File: config.mk
export PLATFORM = ihp-sg13g2
export DESIGN_NAME = universal_shift_register
export DESIGN_NICKNAME = d
export VERILOG_FILES = /design/src/rtl/usr_pkg.sv /design/src/rtl/dff_ar_cell.sv /design/src/rtl/universal_shift_register.sv
export SDC_FILE = /design/constraint.sdc
export NUM_CORES = 1
export LEC_CHECK = 0
export BUFFER_PORTS_ARGS = -buffer_cell sg13g2_buf_2
export CAP_MARGIN = 25
export CORE_AREA = 18 18 81 84
export CTS_BUF_LIST = sg13g2_buf_16
export DETAILED_ROUTE_END_ITERATION = 6
export DIE_AREA = 0 0 99 102
export PLACE_DENSITY = 0.78
export SLEW_MARGIN = 25
export SYNTH_ARGS = -nofsm -noshare
export SYNTH_HDL_FRONTEND = slang
export SYNTH_SLANG_ARGS = --single-unit
export TNS_END_PERCENT = 100
File: constraint.sdc
create_clock -name Clk -period 0.93 [get_ports Clk]
set_input_delay 0.093 -clock Clk [delete_from_list [all_inputs] [get_ports Clk]]
set_output_delay 0.093 -clock Clk [all_outputs]
set_load 0.05 [all_outputs]
File: src/rtl/usr_pkg.sv
// Shared definitions for the universal shift register: mode encodings.
package usr_pkg;

    typedef enum logic [1:0] {
        MODE_HOLD = 2'b00,
        MODE_SHR  = 2'b01,
        MODE_SHL  = 2'b10,
        MODE_LOAD = 2'b11
    } mode_e;

endpackage

File: src/rtl/dff_ar_cell.sv
// Single storage bit with true and complement outputs and async active-low
// reset to a per-instance value.
module dff_ar_cell (
    input  logic Clk,
    input  logic Rst_n,
    input  logic RstVal,
    input  logic D,
    output logic Q,
    output logic Qn
);

    logic q_d, q_q;
    logic qn_d, qn_q;

    always_comb begin
        q_d  = D;
        qn_d = ~D;
    end

    // Complement is its own flop so Qn is registered and tracks Q exactly.
    always_ff @(posedge Clk or negedge Rst_n) begin
        if (!Rst_n) begin
            q_q  <= RstVal;
            qn_q <= ~RstVal;
        end else begin
            q_q  <= q_d;
            qn_q <= qn_d;
        end
    end

    assign Q  = q_q;
    assign Qn = qn_q;

endmodule

File: src/rtl/universal_shift_register.sv
// WIDTH-bit hold/shift-right/shift-left/load register with a saturating shift
// counter driving Full. Define USR_ROTATE_EN to add the Rot (rotate) input.
module universal_shift_register
    import usr_pkg::*;
#(
    parameter int unsigned        WIDTH     = 8,
    parameter logic [WIDTH-1:0]   RESET_VAL = '0
) (
    input  logic             Clk,
    input  logic             Rst_n,
    input  logic             En,
    input  logic [1:0]       Mode,
    input  logic [WIDTH-1:0] D,
    input  logic             SinL,
    input  logic             SinR,
`ifdef USR_ROTATE_EN
    input  logic             Rot,
`endif
    output logic [WIDTH-1:0] Q,
    output logic [WIDTH-1:0] Qn,
    output logic             SoutR,
    output logic             SoutL,
    output logic             Full
);

    localparam int unsigned      CNT_W   = $clog2(WIDTH + 1);
    localparam logic [CNT_W-1:0] CNT_MAX = CNT_W'(WIDTH);

    logic [WIDTH-1:0] q_d;
    logic [WIDTH-1:0] shr_vec;
    logic [WIDTH-1:0] shl_vec;
    logic             ser_msb;
    logic             ser_lsb;
    logic [CNT_W-1:0] count_d, count_q;
    logic             full_d, full_q;

    // Serial bits entering at each end; rotation recirculates the leaving bit.
`ifdef USR_ROTATE_EN
    assign ser_msb = Rot ? Q[0]       : SinL;
    assign ser_lsb = Rot ? Q[WIDTH-1] : SinR;
`else
    assign ser_msb = SinL;
    assign ser_lsb = SinR;
`endif

    assign shr_vec = {ser_msb, Q[WIDTH-1:1]};
    assign shl_vec = {Q[WIDTH-2:0], ser_lsb};

    for (genvar i = 0; i < WIDTH; i++) begin : g_bit
        always_comb begin
            q_d[i] = Q[i];
            if (En) begin
                case (Mode)
                    MODE_SHR:  q_d[i] = shr_vec[i];
                    MODE_SHL:  q_d[i] = shl_vec[i];
                    MODE_LOAD: q_d[i] = D[i];
                    default:   q_d[i] = Q[i];
                endcase
            end
        end

        dff_ar_cell u_cell (
            .Clk    (Clk),
            .Rst_n  (Rst_n),
            .RstVal (RESET_VAL[i]),
            .D      (q_d[i]),
            .Q      (Q[i]),
            .Qn     (Qn[i])
        );
    end

    // Shift counter saturates at WIDTH; Full is decoded from its next value.
    always_comb begin
        count_d = count_q;
        if (En) begin
            case (Mode)
                MODE_SHR, MODE_SHL: begin
                    if (count_q != CNT_MAX) begin
                        count_d = count_q + CNT_W'(1);
                    end
                end
                MODE_LOAD: count_d = '0;
                default:   count_d = count_q;
            endcase
        end
        full_d = (count_d == CNT_MAX);
    end

    always_ff @(posedge Clk or negedge Rst_n) begin
        if (!Rst_n) begin
            count_q <= '0;
            full_q  <= 1'b0;
        end else begin
            count_q <= count_d;
            full_q  <= full_d;
        end
    end

    assign SoutR = Q[0];
    assign SoutL = Q[WIDTH-1];
    assign Full  = full_q;

endmodule
==> flow_metrics.py, run 1 <==
metrics = {
    "floorplanning": {
        "die_h_um": 102,
        "io_pins": 34,
        "nWellTaps": 0,
        "initial_utilization": 0.475,
        "die_area_mm2": 0.0101,
        "die_w_um": 99,
        "core-area_mm2": 0.00401,
        "num_rows": 17,
    },
    "clock_network": {
        "clock_latency_ns": 0.13,
        "cts-root-buf": "buf_16",
        "cts.sinks": 21,
        "clkSlewWorstSetupHoldPaths_ns": 0.02,
        "numCtsBuffers": 5,
        "htree_levels": 2,
        "cts_setup_buffers": 0,
        "cts_tree": "done",
        "ctsResizeCount": 0,
        "clock_path_buffers": 2,
        "cts_hold_buf": 0,
    },
    "timing": {
        "fin_crit_sh": 0.864,
        "finalCriticalPeriod_ns": 0.803,
        "worst_slew_margin_rel": 0.909,
        "slew_viol_final": 0,
        "rsz0062_at_grt": "false",
        "fmax_ghz": 1.24,
        "clock_skew_ns": 0.00161,
        "final.setup.tns_ns": 0,
        "fin_ws_ns": 0.127,
        "finalHoldViolations": 0,
        "worst_slew_pin_slew_ns": 0.227,
        "setup_viol_count_final": 0,
        "drv_fanout": 0,
    },
    "logic_synthesis": {
        "yosys.area.top_type": "dfrbpq_1",
        "syn_area_mm2": 0.00191,
        "yosysTopAreaCellShare": 0.540,
        "netlist_instances": 120,
        "synth_cell_type_count": 19,
        "avgSynthCellArea_um2": 15.9,
        "seq_area_frac_synth": 0.540,
        "synthesis.nets": 135,
        "ys_top_cells_by_area": "dfrbpq_1 54%, o21ai_1 10%, buf_1 6.1%",
        "ys_warn_count": 1,
        "ys_seq_elements": 21,
    },
    "worst_setup_path": {
        "critPathMaxFanout": 5,
        "worst-path-buf-inv": 0,
        "reg2reg_slack_ns": 0.13,
        "r2r-start": "count_q[0]",
        "setup.worst_path.class": "flop to flop",
        "crit_chain": "nand3_1, or2_1, o21ai_1",
        "startpoint_type": "flop",
        "worst_path_largest_cell_delay_ns": 0.22,
        "cp_data_required_time_ns": 0.94,
        "end_kind": "flop",
        "cpMaxStageDelayCell": "dfrbpq_1",
        "worst_r2r_endpoint": "count_q[3]",
        "reg2reg_depth": 3,
        "crit_family": "simple AND/OR/NAND/NOR gates",
        "arrival_ns": 0.81,
    },
    "detailed_routing": {
        "wirelength_um": 3330,
        "metal2_length_um": 1870,
        "dr.first_iter.drc_count": 62,
        "first_pass_iters": 4,
        "wl_metal4_um": 36,
        "wl_per_cell_um": 22.2,
        "routed.top_layer": "Metal4",
        "vias": 817,
        "route.metal3.wl_um": 1420,
        "drcViolationCount": 0,
        "viasPerCell": 5.45,
        "ant_nets": 0,
    },
    "grt": {
        "overflow": 0,
        "grt_usage": 0.0517,
        "antenna_found_initial": 0,
        "grt_pass1_vias": 855,
        "grt_max_degree": 9,
        "grt_pass1_wl_um": 5410,
    },
    "place": {
        "pre_cts_slack_ns": 0.0667,
        "place.gp.congestion": 0.514,
        "port_buffers": 33,
        "dp.final_hpwl_um": 2660,
        "placed_cell_area_mm2": 0.00213,
    },
    "layout": {
        "area_delta_synth_final_pct": 24.5,
        "final_cell_mix": "38 x buf_2, 22 x o21ai_1, 21 x dfrbpq_1",
        "final_area_mm2": 0.00237,
        "finalNetCount": 164,
        "drive_gt1_frac": 0.307,
        "num_antenna_cells": 0,
        "fillers": 213,
        "final_common_cell": "buf_2",
    },
    "outcome": {
        "status": "finished, final reports clean",
    },
    "hold_path": {
        "hold_class": "input pin to asynchronous set/reset pin",
    },
    "power_and_ir_drop": {
        "power.density_mw_per_mm2": 1340,
        "power_leakage_nw": 120,
        "peakVddDrop_mv": 15.0,
    },
    "job": {
        "cap_violations": 0,
    },
}
-- registers in the layout, summed over array words and instances, names as in the netlist --
| name | flops |
|---|---|
| count_q | 4 |
| g_bit.u_cell.Qn | 8 |
| g_bit.u_cell.Q | 8 |
| Full | 1 |
-- area by class of cell --
type	count	area [µm²]	area share
clock buffers	5	227	0.0956
inverters	10	54.4	0.0230
multi-input cells	69	655	0.276
repair buffers	42	390	0.164
flip-flops and latches	21	1030	0.434
clock inverters	3	16.3	0.00689
-- logic make-up after synthesis --
group / after synthesis / synth area share
flops: 21 / 0.540
simple gates: 35 / 0.164
compound gates: 34 / 0.180
buf+inv: 30 / 0.116
-- per-layer routing --
| metal | vias up | GRT usage |
|---|---|---|
| Metal1 | 459 | - |
| Metal2 | 348 | 0.132 |
| Metal3 | 10 | 0.0803 |
| Metal4 | 0 | 0 |
| Metal5 | - | 0 |
-- synthesized netlist by cell type, drive strengths merged --
| library cell | instances |
|---|---|
| nand2b | 9 |
| nand3 | 11 |
| nand2 | 7 |
| or2 | 2 |
| nor2 | 1 |
| a21oi | 2 |
| dfrbpq | 21 |
| o21ai | 22 |
| buf | 20 |
| nor2b | 2 |
| nand3b | 1 |
| and2 | 2 |
| a22oi | 1 |
| a21o | 9 |
| inv | 10 |
-- per-stage QoR --
| stage | hold slack (ns) | instances | total power, mW | util |
|---|---|---|---|---|
| floorplan | 0.190 | 120 | 1.95 | - |
| global placement | 0.294 | 142 | 2.09 | 0.531 |
| detailed placement | 0.305 | 142 | 2.10 | 0.531 |
| CTS | 0.183 | 150 | 3.19 | 0.591 |
| global route | 0.193 | 150 | 3.28 | 0.591 |
| finish | 0.187 | 150 | 3.17 | 0.591 |
-- worst register-to-register path, stage delays in order, from the launching register on --
cell	delay [ns]
dfrbpq_1	0.22
nand3_1	0.20
or2_1	0.17
o21ai_1	0.09
-- power breakdown --
part	switching (mW)	internal, mW
clock	0.287	0.791
combinational	0.373	0.186
sequential	0.0797	1.45
total	0.739	2.43
-- worst max path at each step --
| stage | slack [ns] | start | cells after the start | to |
|---|---|---|---|---|
| after floorplan | 0.22 | g_bit[0].u_cell.Q | 3 | g_bit[1].u_cell.Q |
| after detailed placement | 0.07 | Mode[0] | 5 | count_q[3] |
| after global routing | 0.08 | count_q[0] | 3 | count_q[3] |
| after global placement | 0.11 | Mode[0] | 7 | g_bit[4].u_cell.Qn |
| after CTS | 0.14 | count_q[0] | 3 | count_q[3] |
| final | 0.13 | count_q[0] | 3 | count_q[3] |
Note: power is estimated with default switching activity, not from simulation.
==> run 2, diff against run 1 <==
ABC_AREA = 1   (was default)
CORE_AREA = 18 18 82 85   (was 18 18 81 84)
DIE_AREA = 0 0 100 103   (was 0 0 99 102)
SETUP_SLACK_MARGIN = 0.5   (was default)
==> run 2 against run 1 <==
Effect of this change: utilization is 15 points higher; clock skew hardly changed; critical path type unchanged; combinational power increased by 55%; critical endpoint is now Full; maximum frequency is 3.2% higher; wire length is 23% higher.
==> flow_metrics.py, run 2 <==
metrics = {
    "outcome": {
        "status": "finished, final reports clean",
    },
    "clock_network": {
        "clkSlewWorstSetupHoldPaths_ns": 0.02,
        "clock_latency_ns": 0.13,
        "numCtsBuffers": 5,
        "cts_hold_buf": 0,
        "htree_levels": 2,
        "cts_tree": "done",
        "clock_path_buffers": 2,
        "cts.sinks": 21,
        "cts-root-buf": "buf_16",
    },
    "logic_synthesis": {
        "netlist_top_cells_count": "41 x nand2_1, 21 x dfrbpq_1, 20 x inv_1",
        "yosysMostFrequentCell": "nand2_1",
        "ys_seq_elements": 21,
        "synth_cell_type_count": 18,
        "avgSynthCellArea_um2": 14.4,
        "seq_area_frac_synth": 0.511,
        "syn_area_mm2": 0.00201,
        "yosysTopAreaCellShare": 0.511,
        "ys_top_cells_by_area": "dfrbpq_1 51%, nand2_1 15%, buf_1 5.8%",
        "netlist_instances": 140,
        "ys_warn_count": 1,
        "synthesis.nets": 155,
        "synth_ff_type": "dfrbpq_1",
        "yosys.area.top_type": "dfrbpq_1",
    },
    "timing": {
        "setup_viol_count_final": 0,
        "worst_slew_margin_rel": 0.946,
        "slew_viol_final": 0,
        "worst_slew_pin_slew_ns": 0.135,
        "finalHoldViolations": 0,
        "drv_fanout": 0,
        "fin_ws_ns": 0.152,
        "final.setup.tns_ns": 0,
        "fmax_ghz": 1.28,
        "fin_crit_sh": 0.837,
        "clock_skew_ns": 0.00122,
        "rsz0062_at_grt": "true",
        "holdWs_ns": 0.149,
        "finalCriticalPeriod_ns": 0.778,
    },
    "layout": {
        "drive_gt1_frac": 0.500,
        "final_common_cell": "nand2_1",
        "finalNetCount": 190,
        "num_antenna_cells": 0,
        "area_delta_synth_final_pct": 50.0,
        "final_cell_mix": "30 x nand2_1, 23 x buf_8, 14 x inv_1",
    },
    "worst_setup_path": {
        "startpoint_type": "flop",
        "arrival_ns": 0.79,
        "cp_data_required_time_ns": 0.95,
        "critPathMaxFanout": 4,
        "setup.worst_path.class": "flop to flop",
        "end_kind": "flop",
    },
    "floorplanning": {
        "die_w_um": 100,
        "initial_utilization": 0.494,
        "nWellTaps": 0,
        "core-area_mm2": 0.00407,
        "num_rows": 17,
        "io_pins": 34,
        "die_h_um": 103,
        "die_area_mm2": 0.0103,
    },
    "power_and_ir_drop": {
        "power_mw": 3.53,
        "power_leakage_nw": 103,
        "power.density_mw_per_mm2": 1170,
        "peakVddDrop_mv": 10.6,
    },
    "place": {
        "port_buffers": 33,
        "dp.final_hpwl_um": 2770,
        "pre_cts_slack_ns": 0.0978,
        "place.gp.congestion": 0.471,
    },
    "grt": {
        "grt_pass1_vias": 955,
        "grt_pass1_wl_um": 6210,
        "grt_usage": 0.0570,
        "antenna_found_initial": 0,
        "overflow": 0,
        "grt_max_degree": 9,
    },
    "detailed_routing": {
        "viasPerCell": 5.28,
        "wirelength_um": 4080,
        "wl_per_cell_um": 23.2,
        "dr.first_iter.drc_count": 90,
        "ant_nets": 0,
        "vias": 930,
        "first_pass_iters": 4,
        "drcViolationCount": 0,
    },
    "hold_path": {
        "hold_class": "input pin to flop",
    },
    "job": {
        "cap_violations": 0,
    },
}
==> run 2: report_power, final <==
part           switching (mW)  internal (mW)
registers               0.110           1.47
logic                   0.446          0.420
clock network           0.293          0.792
==> run 2: path summary, 6_finish.rpt <==
| check | startpoint | to | slack, ns | cells after the start |
|---|---|---|---|---|
| hold reg to reg | count_q[3] | count_q[3] | 0.31 | 2 |
| min in group asynchronous | Rst_n | g_bit[5].u_cell.Q | 0.20 | 1 |
| hold / removal | En | g_bit[2].u_cell.Q | 0.15 | 3 |
| setup / recovery | count_q[0] | Full | 0.15 | 6 |
| max in group asynchronous | Rst_n | g_bit[1].u_cell.Qn | 0.54 | 2 |
| setup reg to reg | count_q[0] | Full | 0.15 | 6 |
==> run 2: cells by family after synthesis <==
family,after synthesis,synth area share
flip-flops,21,0.511
XOR/XNOR,3,0.0216
AND/OR/NAND/NOR,67,0.272
buffers and inverters,39,0.150
AO/OA/AOI/OAI,10,0.0451
==> run 2: metal layers <==
metal | vias up | GRT usage | routed length (µm)
Metal2 | 405 | 0.152 | 2400
Metal4 | 0 | 0 | 102
Metal1 | 499 | - | -
Metal3 | 26 | 0.0825 | 1580
Metal5 | - | 0 | 0
==> run 2: repair_timing <==
item / 4_1_cts / 5_1_grt
gates resized for setup: 62 / 15
pin swaps: 11 / 11
setup buffers: 2 / 6
setup endpoints to repair: 40 / 47
==> run 2: critical path, stage by stage (launching register included) <==
cell      delay [ns]
dfrbpq_2        0.20
nand3_1         0.13
nand2_2         0.06
nand3_1         0.11
nand2_2         0.07
nand2_2         0.05
nor2b_2         0.04
==> run 2: layout make-up <==
type	count	area [µm²]
Clock inverter	3	16.3
Multi-Input combinational cell	80	735
Timing Repair Buffer	46	855
Sequential cell	21	1050
Clock buffer	5	227
Fill cell	162	1050
Inverter	21	136
==> run 2: metrics by stage <==
stage | util | instances | instance area, µm²
2_1_floorplan | - | 140 | 2100
3_3_place_gp | 0.540 | 160 | 2200
3_5_place_dp | 0.540 | 160 | 2200
4_1_cts | 0.699 | 170 | 2840
5_1_grt | 0.741 | 176 | 3020
6_report | 0.741 | 176 | 3020
==> run 3, diff against run 2 <==
clock period = 0.8 ns   (was 0.93 ns; I/O delays follow)
==> run 3 against run 2 <==
Effect of this change: the run now ends with negative setup slack unresolved; critical path depth unchanged; maximum frequency is 3.9% lower; clock power grew 17%; via count is 5.3% higher; first-iteration DRC count is 12% lower.
==> flow_metrics.py, run 3 (same netlist as run 2, synthesis figures left out) <==
metrics = {
    "detailed_routing": {
        "viasPerCell": 5.53,
        "ant_nets": 0,
        "drcViolationCount": 0,
        "first_pass_iters": 4,
        "dr.first_iter.drc_count": 79,
        "wl_per_cell_um": 23.9,
        "vias": 979,
        "wirelength_um": 4230,
    },
    "layout": {
        "final_core_util": 0.743,
        "finalNetCount": 191,
        "area_delta_synth_final_pct": 50.4,
        "num_antenna_cells": 0,
        "final_area_mm2": 0.00303,
        "final_cell_mix": "24 x nand2_1, 24 x buf_8, 19 x nand2_2",
        "drive_gt1_frac": 0.537,
    },
    "timing": {
        "worst_slew_pin_slew_ns": 0.166,
        "slew_viol_final": 0,
        "final.setup.tns_ns": -0.0100,
        "clock_skew_ns": 0.00144,
        "rsz0062_at_grt": "true",
        "drv_fanout": 0,
        "setup_viol_count_final": 1,
        "finalCriticalPeriod_ns": 0.810,
        "holdWs_ns": 0.172,
        "fmax_ghz": 1.23,
        "fin_ws_ns": -0.0100,
        "worst_slew_margin_rel": 0.934,
        "finalHoldViolations": 0,
        "fin_crit_sh": 1.01,
    },
    "clock_network": {
        "cts_hold_buf": 0,
        "cts.sinks": 21,
        "clock_latency_ns": 0.13,
        "clock_path_buffers": 2,
        "cts-root-buf": "buf_16",
        "cts_tree": "done",
        "htree_levels": 2,
        "clkSlewWorstSetupHoldPaths_ns": 0.02,
        "numCtsBuffers": 5,
    },
    "floorplanning": {
        "die_area_mm2": 0.0103,
        "die_h_um": 103,
        "die_w_um": 100,
        "initial_utilization": 0.494,
        "core-area_mm2": 0.00407,
        "nWellTaps": 0,
        "num_rows": 17,
        "io_pins": 34,
    },
    "worst_setup_path": {
        "end_kind": "flop",
        "startpoint_type": "flop",
        "worst_r2r_endpoint": "count_q[2]",
        "setup.worst_path.class": "flop to flop",
        "cp_data_required_time_ns": 0.82,
        "reg2reg_slack_ns": -0.01,
        "r2r-start": "count_q[0]",
        "arrival_ns": 0.83,
        "endpoint": "count_q[2]",
        "worstSetupStartpoint": "count_q[0]",
        "reg2reg_depth": 6,
        "critPathMaxFanout": 4,
    },
    "grt": {
        "grt_pass1_wl_um": 6280,
        "antenna_found_initial": 0,
        "grt_usage": 0.0597,
        "grt_max_degree": 9,
        "grt_pass1_vias": 909,
        "overflow": 0,
    },
    "job": {
        "cap_violations": 0,
    },
    "place": {
        "port_buffers": 33,
        "dp.final_hpwl_um": 2890,
        "place.gp.congestion": 0.470,
        "placed_cell_area_mm2": 0.00223,
    },
    "power_and_ir_drop": {
        "power_leakage_nw": 103,
        "peakVddDrop_mv": 9.51,
        "power.density_mw_per_mm2": 1360,
    },
    "outcome": {
        "violations": "negative setup slack",
        "status": "finished with violations",
    },
    "hold_path": {
        "hold_class": "input pin to asynchronous set/reset pin",
    },
}
run 3: where the power goes:
group	internal, mW	switching (mW)
Sequential	1.71	0.133
Clock	0.920	0.337
Combinational	0.492	0.527
Total	3.12	0.996
run 3: worst max-delay path, cell delays in order, from the launching register on:
cell	delay (ns)
dfrbpq_2	0.20
nand3_1	0.14
nand2_2	0.08
nand3_1	0.11
nand2_2	0.06
buf_1	0.09
inv_2	0.03
run 3: worst min path at each step:
stage               slack, ns                  to         startpoint
CTS                      0.17   g_bit[6].u_cell.Q              Rst_n
global route             0.17          count_q[0]              Rst_n
floorplan                0.18                Full              Rst_n
global placement         0.31  g_bit[5].u_cell.Qn  g_bit[5].u_cell.Q
detailed placement       0.31  g_bit[5].u_cell.Qn  g_bit[5].u_cell.Q
finish                   0.17                Full              Rst_n
run 3: cell type report:
type / instances / area (µm²)
clock buffers: 5 / 227
clock inverters: 3 / 16.3
fillers: 161 / 1050
inverters: 21 / 138
multi-input cells: 80 / 757
flip-flops and latches: 21 / 1050
repair buffers: 47 / 838
run 3: layer usage:
metal	global-route usage	wire, µm
Metal4	0	100
Metal2	0.166	2540
Metal3	0.0810	1590
Metal5	0	0
run 3: repair_timing:
item / CTS / global route
hold endpoints to repair: 0 / 0
setup endpoints to repair: 55 / 40
pin swaps: 11 / 9
setup buffers: 0 / 8
resized for setup: 56 / 13
run 3: through the flow:
step                cells  setup WS, ns  power (mW)
global placement      161      -0.00321        2.50
floorplan             140        0.0980        2.58
detailed placement    161       -0.0442        2.53
CTS                   169        0.0335        4.06
global route          177       -0.0655        4.27
finish                177       -0.0100        4.12
